## src/rtl/dsp_frame_accumulator.sv

```systemverilog
// dsp_frame_accumulator
//   Sums a programmable number of signed DSP products into one frame result,
//   rounds (half toward +inf) and saturates it to OUT_W bits, and presents it
//   through a single-entry valid/ready output register.
// Ports:
//   clk, rst_n            clock, asynchronous active-low reset
//   clear                 synchronous clear of frame state, output and flags
//   p_in, p_valid         signed sample from the DSP stage (no backpressure)
//   frame_len             samples per frame, captured at first sample (0 -> 1)
//   out_data, out_valid   rounded/saturated frame result, held until accepted
//   out_ready             downstream accept
//   sat_flag              out_data was clamped (same timing as out_data)
//   ovf                   sticky: a completed frame was dropped (output full)
module dsp_frame_accumulator #(
    parameter int unsigned IN_W  = 48,
    parameter int unsigned ACC_W = 56,
    parameter int unsigned OUT_W = 18,
    parameter int unsigned SHIFT = 16
) (
    input  logic             clk,
    input  logic             rst_n,
    input  logic             clear,
    input  logic [IN_W-1:0]  p_in,
    input  logic             p_valid,
    input  logic [7:0]       frame_len,
    output logic [OUT_W-1:0] out_data,
    output logic             out_valid,
    input  logic             out_ready,
    output logic             sat_flag,
    output logic             ovf
);

    typedef enum logic {
        IDLE = 1'b0,
        ACC  = 1'b1
    } state_t;

    localparam logic [ACC_W-1:0]        RND     = ACC_W'(1) << (SHIFT - 1);
    localparam logic signed [ACC_W-1:0] SAT_MAX = {{(ACC_W-OUT_W+1){1'b0}}, {(OUT_W-1){1'b1}}};
    localparam logic signed [ACC_W-1:0] SAT_MIN = ~SAT_MAX;
    localparam logic [OUT_W-1:0]        OUT_MAX = {1'b0, {(OUT_W-1){1'b1}}};
    localparam logic [OUT_W-1:0]        OUT_MIN = {1'b1, {(OUT_W-1){1'b0}}};

    state_t                    state_q, state_d;
    logic signed [ACC_W-1:0]   acc_q, acc_d;
    logic [7:0]                count_q, count_d;
    logic [7:0]                len_q, len_d;

    logic signed [ACC_W-1:0]   p_ext;
    logic                      frame_done;
    logic signed [ACC_W-1:0]   frame_sum;
    logic signed [ACC_W-1:0]   rnd_sum;
    logic signed [ACC_W-1:0]   r_sh;
    logic [OUT_W-1:0]          res_data;
    logic                      res_sat;

    assign p_ext = {{(ACC_W-IN_W){p_in[IN_W-1]}}, p_in};

    // Frame state register
    always_ff @(posedge clk or negedge rst_n) begin
        if (!rst_n) begin
            state_q <= IDLE;
            acc_q   <= '0;
            count_q <= '0;
            len_q   <= '0;
        end else begin
            state_q <= state_d;
            acc_q   <= acc_d;
            count_q <= count_d;
            len_q   <= len_d;
        end
    end

    // Next-state: frame accumulation and completion detect
    always_comb begin
        state_d    = state_q;
        acc_d      = acc_q;
        count_d    = count_q;
        len_d      = len_q;
        frame_done = 1'b0;
        frame_sum  = acc_q + p_ext;

        if (clear) begin
            state_d = IDLE;
            acc_d   = '0;
            count_d = '0;
            len_d   = '0;
        end else if (p_valid) begin
            case (state_q)
                IDLE: begin
                    len_d = (frame_len == 8'd0) ? 8'd1 : frame_len;
                    if (len_d == 8'd1) begin
                        // single-sample frame completes immediately
                        frame_done = 1'b1;
                        frame_sum  = p_ext;
                    end else begin
                        acc_d   = p_ext;
                        count_d = 8'd1;
                        state_d = ACC;
                    end
                end
                ACC: begin
                    if (count_q == len_q - 8'd1) begin
                        frame_done = 1'b1;
                        acc_d      = '0;
                        count_d    = '0;
                        state_d    = IDLE;
                    end else begin
                        acc_d   = frame_sum;
                        count_d = count_q + 8'd1;
                    end
                end
                default: state_d = IDLE;
            endcase
        end
    end

    // Round half toward +inf, arithmetic shift, then clamp to OUT_W
    assign rnd_sum = frame_sum + RND;
    assign r_sh    = rnd_sum >>> SHIFT;

    always_comb begin
        res_data = r_sh[OUT_W-1:0];
        res_sat  = 1'b0;
        if (r_sh > SAT_MAX) begin
            res_data = OUT_MAX;
            res_sat  = 1'b1;
        end else if (r_sh < SAT_MIN) begin
            res_data = OUT_MIN;
            res_sat  = 1'b1;
        end
    end

    // Single-entry output register; a result arriving while full and stalled is dropped
    always_ff @(posedge clk or negedge rst_n) begin
        if (!rst_n) begin
            out_data  <= '0;
            out_valid <= 1'b0;
            sat_flag  <= 1'b0;
            ovf       <= 1'b0;
        end else if (clear) begin
            out_data  <= '0;
            out_valid <= 1'b0;
            sat_flag  <= 1'b0;
            ovf       <= 1'b0;
        end else if (frame_done) begin
            if (!out_valid || out_ready) begin
                out_data  <= res_data;
                sat_flag  <= res_sat;
                out_valid <= 1'b1;
            end else begin
                ovf <= 1'b1;
            end
        end else if (out_valid && out_ready) begin
            out_valid <= 1'b0;
        end
    end

endmodule

```

## config.mk

```make
export PLATFORM = ihp-sg13g2
export DESIGN_NAME = dsp_frame_accumulator
export DESIGN_NICKNAME = d
export VERILOG_FILES = /design/src/rtl/dsp_frame_accumulator.sv
export SDC_FILE = /design/constraint.sdc
export NUM_CORES = 1
export LEC_CHECK = 0
export BUFFER_PORTS_ARGS = -buffer_cell sg13g2_buf_4
export CAP_MARGIN = 20
export CORE_AREA = 20 20 320 323
export DETAILED_ROUTE_END_ITERATION = 16
export DIE_AREA = 0 0 340 343
export PLACE_DENSITY = 0.46
export SLEW_MARGIN = 20
export SYNTH_ARGS = -nofsm -noshare
export SYNTH_HDL_FRONTEND = slang
export SYNTH_SLANG_ARGS = --single-unit
```

## constraint.sdc

```tcl
create_clock -name clk -period 5.5 [get_ports clk]
set_input_delay 1.65 -clock clk [delete_from_list [all_inputs] [get_ports clk]]
set_output_delay 1.65 -clock clk [all_outputs]
set_load 0.005 [all_outputs]
```

Word-level counts from Yosys, hierarchy flattened
Index checks and enable logic that the tools add are counted.
- add/sub/neg operators: 4
- order comparisons: 2
- equality and inequality tests: 6
- multiplexer cells: 45
- bitwise gates (word level): 1
- reduce and logical (&&, ||, !) cells: 13
- operators with widths (kind ; count):
    $mux W56 ; 8
    $pmux W56 S2 ; 1
    $mux W18 ; 5
    $mux W8 ; 8
    $add A56 B16 Y56 const B ; 1
    $add A56 B48 Y56 ; 1
    $gt A40 B18 Y1 const B ; 1
    $lt A40 B18 Y1 const B ; 1
    $mux W1 ; 20
    $pmux W8 S2 ; 1
    $reduce_and A2 Y1 ; 5
    $add A8 B1 Y8 const B ; 1
    $eq A8 B1 Y1 const B ; 1
    $eq A8 B8 Y1 ; 1
    $logic_not A8 Y1 ; 1
    $sub A8 B1 Y8 const B ; 1
    $reduce_bool A2 Y1 ; 3
    $ne A2 B2 Y1 const B ; 2
    $pmux W1 S2 ; 2
    $ne A3 B2 Y1 const B ; 1
    $ne A3 B3 Y1 const B ; 1
    $reduce_bool A3 Y1 ; 1
    $logic_and A1 B1 Y1 ; 1
    $logic_not A1 Y1 ; 1
    other kinds (2) ; 2
- register bits: 94
- input port bits: 61
- output and inout bits: 21
- logic and storage cells: 79

Depth between registers and ports, before layout
Gate-level depths: netlist of run 1.
- word-level depth: 14
- depth in mapped cells: 26
- depth with buffers taken out: 16

Worst setup path after synthesis of run 1
OpenSTA, ideal clock, no wires.
- path kind: input-to-reg
- start point: input p_in[26]
- end point: register sat_flag
- library setup time: 128 ps
- arrival: 4400 ps
- data required time: 5372 ps
- slack: 972 ps
- cell stages on the path: 24
- buffers on the path: 8
- cell sequence: buf_2 nor2_1 o21ai_1 buf_1 or3_1 nor4_2 and3_1 a22oi_1 buf_4 o21ai_1 buf_2 mux2_1 a221oi_1 buf_1 and4_1 and4_1 buf_8 nand4_1 a22oi_1 nand3_1 a21o_1 buf_8 buf_16 o21ai_1
- longest elaborated chain between the ends: 12
- ends and longest elaborated chain (item ; RTL line ; source):
    start, declared ; 23 ; input logic [IN_W-1:0] p_in,
    $add A56 B48 Y56 ; 81 ; frame_sum = acc_q + p_ext;
    $mux W56 ; 92 ; if (len_d == 8'd1) begin
    $mux W56 ; 89 ; case (state_q)
    $mux W56 ; 88 ; end else if (p_valid) begin
    $mux W56 * ; 83 ; if (clear) begin
    $add A56 B16 Y56 * ; 119 ; assign rnd_sum = frame_sum + RND;
    $lt A40 B18 Y1 ; 128 ; end else if (r_sh < SAT_MIN) begin
    $mux W1 ; 128 ;
    $mux W1 * ; 125 ; if (r_sh > SAT_MAX) begin
    $mux W1 * ; 147 ; if (!out_valid || out_ready) begin
    $mux W1 * ; 146 ; end else if (frame_done) begin
    $mux W1 * ; 141 ; end else if (clear) begin
    end signal, assigned ; 149 ; sat_flag <= res_sat;
    end, declared ; 29 ; output logic sat_flag,
Mark *: on every way between the ends. The rest lies on a longest branch, timed or not. The select of a mux whose other input is x is not followed.
A chain may end at the register's enable or synchronous reset.

Worst setup path in the final report of run 1
- start point: input p_in[27]
- end point: register out_data[2]
- longest elaborated chain between the ends: 12
- ends and longest elaborated chain (item ; RTL line ; source):
    $add A56 B48 Y56 ; 81 ;
    $mux W56 ; 92 ;
    $mux W56 ; 89 ;
    $mux W56 ; 88 ;
    $mux W56 * ; 83 ;
    $add A56 B16 Y56 * ; 119 ;
    $lt A40 B18 Y1 ; 128 ;
    $mux W18 ; 128 ;
    $mux W18 * ; 125 ;
    $mux W18 * ; 147 ;
    $mux W18 * ; 146 ;
    $mux W18 * ; 141 ;
    end signal, assigned ; 148 ; out_data <= res_data;
    end, declared ; 26 ; output logic [OUT_W-1:0] out_data,
Marks and branches as above.

==> results of run 1 <==
-- final timing paths --
path                            cells past startpoint  startpoint      endpoint  slack [ps]
min in group asynchronous                           1       rst_n     acc_q[43]        1640
worst max register to register                     18   acc_q[19]  out_data[13]        1630
worst min-delay path                                1  count_q[7]    count_q[7]         300
worst max-delay path                               19    p_in[27]   out_data[2]         480
worst min register to register                      1  count_q[7]    count_q[7]         300
max in group asynchronous                           5       rst_n   out_data[7]        2850
-- layout by cell type (no fill, tap or decap), drive strengths merged, types with 13 or more instances in the layout --
| cell type | synthesis | layout |
|---|---|---|
| a22oi | 63 | 63 |
| o21ai | 176 | 176 |
| and3 | 36 | 36 |
| mux2 | 40 | 40 |
| nand3b | 20 | 20 |
| dfrbpq | 94 | 94 |
| nand4 | 29 | 29 |
| inv | 102 | 104 |
| a21o | 84 | 84 |
| a221oi | 41 | 41 |
| and4 | 13 | 13 |
| or2 | 32 | 32 |
| nor2 | 150 | 150 |
| nor4 | 34 | 34 |
| or3 | 21 | 21 |
| nand2 | 136 | 136 |
| buf | 253 | 269 |
| xor2 | 53 | 53 |
| xnor2 | 98 | 98 |
| and2 | 52 | 52 |
| nand3 | 65 | 65 |
| a21oi | 116 | 116 |
| nor2b | 16 | 16 |
| nand2b | 33 | 33 |
| nor3 | 90 | 90 |
-- power groups by stage --
stage / sequential [mW] / combinational [mW] / clock (mW)
finish: 1.04 / 0.959 / 0.685
CTS: 1.04 / 0.958 / 0.700
floorplan: 1.01 / 0.813 / 0
detailed placement: 1.05 / 0.952 / 0
global placement: 1.05 / 0.946 / 0
global route: 1.05 / 1.07 / 0.726
-- critical path: stages --
cell	delay (ps)
buf_4	70
buf_1	140
nand2_1	110
nand4_1	120
and3_1	120
nor2_1	330
nand4_1	240
nand3b_1	270
and4_1	170
nor4_1	200
xor2_1	240
and4_1	250
and4_1	220
nand4_1	190
a22oi_1	200
a21oi_2	170
buf_2	130
nor4_1	170
or3_1	130
-- sequential cells by signal, summed over array words and instances (netlist names) --
signal	flops
out_data	18
count_q	8
state_q	1
acc_q	56
ovf	1
len_q	8
out_valid	1
sat_flag	1
-- through the flow --
step                      instances   util
final                          1872  0.258
after CTS                      1872  0.258
after detailed placement       1853  0.249
after global placement         1853  0.249
after floorplan                1854      -
after global routing           1872  0.258
-- final cells by class --
class | instances | share of cell area
clock buffers | 17 | 0.0334
clock inverters | 2 | 0.000472
multi-input cells | 1405 | 0.637
inverters | 102 | 0.0241
flip-flops and latches | 94 | 0.200
repair buffers | 252 | 0.106
-- cells by family after synthesis --
logic type	Yosys count	share of synthesized area
flops	94	0.206
xor+xnor	151	0.0981
buf+inv	355	0.137
mux	40	0.0325
simple gates	734	0.302
compound gates	480	0.224
-- per-layer routing --
layer	vias to the layer above	part of all wire
Metal5	-	0
Metal4	0	0.026
Metal2	5732	0.50
Metal3	215	0.47
Metal1	6433	-
==> results.env, run 1 <==
STATUS='complete, but fails checks'
FAILED_CHECKS='fanout limit'
PLACEMENT_ROWS=79
VIA_COUNT_OF_THE_FIRST_GLOBAL_ROUTING_PASS=12600
CTS-BUFFERS-INSERTED=17
ROUTABILITYCONGESTION=0.489
WORST_SKEW_PAIR.LATE_LATENCY_PS=230
LAYOUT_WORST_PATH_CYCLE_SHARE=0.913
COMBPWRFRAC=0.357
SYN-MEAN-INSTANCE-AREA_UM2=12.0
CTS-RESIZED-GATES=0
FINAL_CELL_AREA_UM2=23100
POST_SYNTH_MAIN_AREA_CONTRIBUTORS='dfrbpq_1 (21%), o21ai_1 (7.1%), xnor2_1 (6.4%)'
REMAINING_DRC_ERRORS=0
WIRE_LENGTH_OF_THE_FIRST_GLOBAL_ROUTING_PASS_UM=84800
ANTENNA_VIOLATIONS_BEFORE_REPAIR=0
ROUTED_WIRE_LENGTH_PER_INSTANCE_UM=29.6
FF_LATCH_AREA_UM2=4600
YOSYSUNIQUECELLTYPES=35
WORST_EP_ARRIVAL_TIME_PS=5130
POSTROUTEWIRELENGTH_UM=55400
BOUNDARYPINS=82
YOSYS-TOP-CELLS-COUNT='o21ai_1 (176), nor2_1 (147), buf_1 (139), nand2_1 (136), a21oi_1 (114)'
CLOCK_TREE_ROOT='buf_16'
IO_BUFFERS=81
MAX_CAP_VIOL_COUNT=0
N_FILL_CELL=6334
CRITICAL_PATH_PEAK_FANOUT=8
POWER_SWITCHING_uW=841
YS_DOMINANT_REG_CELL='dfrbpq_1'
DPL_CELL_AREA_UM2=22300
DRT-METAL2-WL_UM=27900
INTERNAL-POWER_mW=1.84
POWER.STATIC_LEAKAGE_nW=4220
SYNTHCELLS=1854
SYNTH-WARNING-COUNT=1
PLACE_WS_PS=195
USE_METAL3=0.105
WORSTSETUPSTARTPOINTTYPE='input port'
METAL4ROUTEDLENGTH_UM=1420
OVERFLOW=0
PEAKVDDDROP_mV=1.63
HTREEDEPTH=4
METAL2_USAGE=0.145
GRT_SETUP_UNREPAIRED='no'
CTS_HOLD_REPAIR.BUFFERS=0
CORE_AREA_UM2=89400
WORST_HOLD_PATH_TYPE='reg2reg'
SYNTHESIS_TO_LAYOUT_AREA_GROWTH_PCT=3.21
VIAS=12400
TOP_USAGE_LAYER='Metal2'
ROUTE.ANTENNA.REMAINING_NETS=0
CTS_SETUP_BUFFERS=0
CLOCK-SKEW-FINAL_PS=9.07
CLOCK.FMAX_GHz=0.199
FIRSTDRTPASSITERS=4
POST-ROUTE-WORST-SETUP-SLACK_PS=478
POST_DRT_VIA_CELL_RATIO=6.61
DIODES=0
DIE_HEIGHT_UM=343
DESIGN.FINAL.NETS=1933
FIN_CRIT_PS=5020
MULTI_INPUT_COMB_AREA_UM2=14700
NUMBER_OF_MAX_FANOUT_VIOLATIONS_IN_THE_FINAL_REPORT=1
SYNTH-SEQ-AREA-SHARE=0.206
HOLD_VIOLATIONS=0
MAX_SLEW.WORST_PIN.SLEW_PS=542
CLOCK_POWER_SHARE=0.255
FINALPOWER_mW=2.68
POWER.SWITCHING_FRACTION=0.313
POWER_DENSITY_nW_PER_UM2=116
SETUP_VIOL=0
NUMCLOCKSINKS=94
SYN-CELL-AREA_UM2=22300
TIMING.CRITICAL_PATH.REQUIRED_PS=5610
SYNTH_TOP_CELL_BY_AREA='dfrbpq_1'
YS_SEQ_ELEMENTS=94
GRT_MAX_DEGREE=17
INITIAL_UTILIZATION=0.250
MAXIMUM_CLOCK_PATH_BUFFER_COUNT=2
DIEAREA_UM2=117000
WORSTSETUPENDPOINTTYPE='register'
DR.FIRST_ITER.DRC_COUNT=606
TAP_CELLS=0
SEQUENTIALPOWERSHARE=0.388
LAYOUT-DRIVE-GT1-SHARE=0.0646
SYNTHESIZED_NETS=1915
GR-USAGE-METAL4=0.000291
FP.DIEW_UM=340
SLEW-LIMIT-HEADROOM=0.784
TRITONCTS='built'
ROUTED_WL_METAL3_UM=26100
SETUP_TNS_PS=0
YOSYSMOSTFREQUENTCELL='o21ai_1'
TIMING.FINAL.MAX_SLEW_VIOLATIONS=0
POST-DP-HPWL_UM=45900
CRITPATHKIND='in2reg'
WORST_HOLD_SLACK_PS=302
CTS.CLK_SLEW.WORST_PATHS_PS=30
GRTUSAGETOTAL=0.0614
YOSYS.AREA.TOP_TYPE_SHARE=0.206
Power figures use the tool's default switching activity.
==> run 2, diff against run 1 <==
- PLACE_DENSITY: 0.46 -> 0.47
- RECOVER_POWER: default -> 25
- clock period: 5.5 -> 4.2 ns (I/O delays scaled with it)
==> run 2 against run 1 <==
Effect of this change: the flow finishes with violations (fanout limit, setup timing); utilization up 3.4 points; power rose by 41%; clock-buffer cell count is the same; critical path depth rose by 18; worst hold slack worse by 4.8 ps; first-iteration DRC count grew 13%; combinational power is 56% higher; sequential power increased by 31%; sequential share of layout area decreased by 2.3 points; non-clock buffer count rose by 367; critical endpoint is now acc_q[45].
==> results.env, run 2 (same netlist as run 1, synthesis figures left out) <==
STATUS='complete, but fails checks'
FAILED_CHECKS='fanout limit, setup timing'
FP.DIEW_UM=340
LAYOUT_WORST_PATH_CYCLE_SHARE=1.03
DR.FIRST_ITER.DRC_COUNT=685
FINAL_CELL_AREA_UM2=26100
CRITICAL_PATH.REG2REG.ENDPOINT='out_data[3]'
DRT-METAL2-WL_UM=30100
USE_METAL3=0.110
DIEAREA_UM2=117000
FF2FF_SETUP_SLACK_PS=670
BOUNDARYPINS=82
ROUTED_WL_METAL3_UM=27600
LAYOUT_COMMONEST_CELL='buf_1'
HTREEDEPTH=4
METAL2_USAGE=0.154
SETUP_VIOL=15
ROUTE.ANTENNA.REMAINING_NETS=0
TRITONCTS='built'
WORST_SKEW_PAIR.LATE_LATENCY_PS=240
CORE_AREA_UM2=89400
WORST-PATH-STAGES=37
TIMING.FINAL.MAX_SLEW_VIOLATIONS=0
MOSTFREQUENTLAYOUTCELLS='buf_1 (478), o21ai_1 (176), nor2_1 (147)'
SETUP_TNS_PS=-555
WORST_HOLD_PATH.NUM_CELLS=2
UTILIZATION=0.292
NUMCLOCKSINKS=94
SLEW-LIMIT-HEADROOM=0.729
NUMBER_OF_MAX_FANOUT_VIOLATIONS_IN_THE_FINAL_REPORT=1
MAX_FLOP_REGISTER='acc_q'
WORSTSETUPENDPOINTTYPE='register'
MAX_CAP_VIOL_COUNT=0
WORST_EP_ARRIVAL_TIME_PS=4430
SLOWEST_STAGE='a221oi_1'
LAYOUT-DRIVE-GT1-SHARE=0.0813
GRT_MAX_DEGREE=17
GRTUSAGETOTAL=0.0652
N_FILL_CELL=6299
WORSTHOLDSTART='acc_q[1]'
PEAKVDDDROP_mV=3.19
POSTROUTEWIRELENGTH_UM=59500
INITIAL_UTILIZATION=0.250
CRIT_TOP_CELL='buf_1'
R2R_CELLS=22
DIODES=0
WORST_PATH_LARGEST_CELL_DELAY_PS=190
MIN_DELAY_WORST_ENDPOINT='acc_q[1]'
GR-USAGE-METAL4=0.000874
FINALPOWER_mW=3.77
WORSTSETUPSTARTPOINTTYPE='input port'
POWER_DENSITY_nW_PER_UM2=144
VIAS=13800
HOLD_VIOLATIONS=0
DESIGN.FINAL.NETS=2300
PLACEMENT_ROWS=79
ANTENNA_VIOLATIONS_BEFORE_REPAIR=0
R2R-START='acc_q[19]'
VIA_COUNT_OF_THE_FIRST_GLOBAL_ROUTING_PASS=13700
WORST_HOLD_PATH_TYPE='reg2reg'
LARGEST_REG_FLOPS=56
SYNTHESIS_TO_LAYOUT_AREA_GROWTH_PCT=16.9
POST-DP-HPWL_UM=49100
REMAINING_DRC_ERRORS=0
MAX_SLEW.WORST_PIN.SLEW_PS=680
CLOCK.FMAX_GHz=0.232
CTS.CLK_SLEW.WORST_PATHS_PS=30
CLOCK_TREE_ROOT='buf_16'
REG.LARGEST.LIST='acc_q x56, out_data x18'
FIN_CRIT_PS=4320
DPL_CELL_AREA_UM2=24900
CRITICAL_PATH_PEAK_FANOUT=5
ROUTED_WIRE_LENGTH_PER_INSTANCE_UM=26.6
POST-ROUTE-WORST-SETUP-SLACK_PS=-116
OVERFLOW=0
WORST_HOLD_SLACK_PS=297
MAXIMUM_CLOCK_PATH_BUFFER_COUNT=2
IO_BUFFERS=81
WIRE_LENGTH_OF_THE_FIRST_GLOBAL_ROUTING_PASS_UM=90200
CTS-BUFFERS-INSERTED=17
POWER.STATIC_LEAKAGE_nW=4040
TAP_CELLS=0
METAL4ROUTEDLENGTH_UM=1840
POST_DRT_VIA_CELL_RATIO=6.16
TIMING.CRITICAL_PATH.REQUIRED_PS=4310
DIE_HEIGHT_UM=343
CRITPATHKIND='in2reg'
CRITPATHBUFINV=27
TOP_USAGE_LAYER='Metal2'
GRT_SETUP_UNREPAIRED='yes'
CLOCK-SKEW-FINAL_PS=11.3
FIRSTDRTPASSITERS=4
PATH_DELAY_FAMILY='buffers and inverters'
ROUTABILITYCONGESTION=0.493
## run 2: cell types whose count changed in the layout (fill, tap and decap cells not counted), sizes merged
cell	previous run	this run
buf	269	636
## run 2: routing by layer
metal / vias to the layer above / part of all wire
Metal1: 7191 / -
Metal5: - / 0.000050
Metal2: 6324 / 0.51
Metal4: 2 / 0.031
Metal3: 275 / 0.46
## run 2: layout make-up
type / count / area, um^2 / area share
Sequential cell: 94 / 4600 / 0.176
Clock buffer: 17 / 771 / 0.0295
Inverter: 102 / 555 / 0.0213
Timing Repair Buffer: 619 / 5440 / 0.208
Clock inverter: 2 / 10.9 / 0.000417
Multi-Input combinational cell: 1405 / 14700 / 0.564
## run 2: worst min-delay path: cells and delay by family (launching register included)
| kind | cells | cell delay [ps] |
|---|---|---|
| AO/OA/AOI/OAI | 1 | 40 |
| flip-flops | 1 | 180 |
| AND/OR/NAND/NOR | 1 | 40 |
## run 2: per-stage QoR
stage / setup WS, ps / cells
floorplan: 62.4 / 1854
finish: -116 / 2239
detailed placement: -447 / 2176
global placement: -411 / 2176
global route: -286 / 2239
CTS: -1.02 / 2211
## run 2: what timing repair did
action / CTS / global route
gates resized for setup: 7 / 14
setup buffers: 16 / 28
pin swaps: 22 / 26
hold buffers: 0 / 0
setup endpoints to repair: 19 / 19
## run 2: power by group
part / internal (mW) / total, mW / switching (mW)
Sequential: 1.30 / 1.36 / 0.0597
Clock: 0.586 / 0.909 / 0.319
Combinational: 0.689 / 1.50 / 0.811
## run 2: worst max-delay path by stage
stage	startpoint	to
after CTS	p_in[0]	out_data[13]
after detailed placement	p_in[8]	out_data[2]
after global routing	p_in[0]	acc_q[45]
after global placement	p_in[8]	out_data[2]
final	p_in[0]	acc_q[45]
after floorplan	p_in[26]	sat_flag
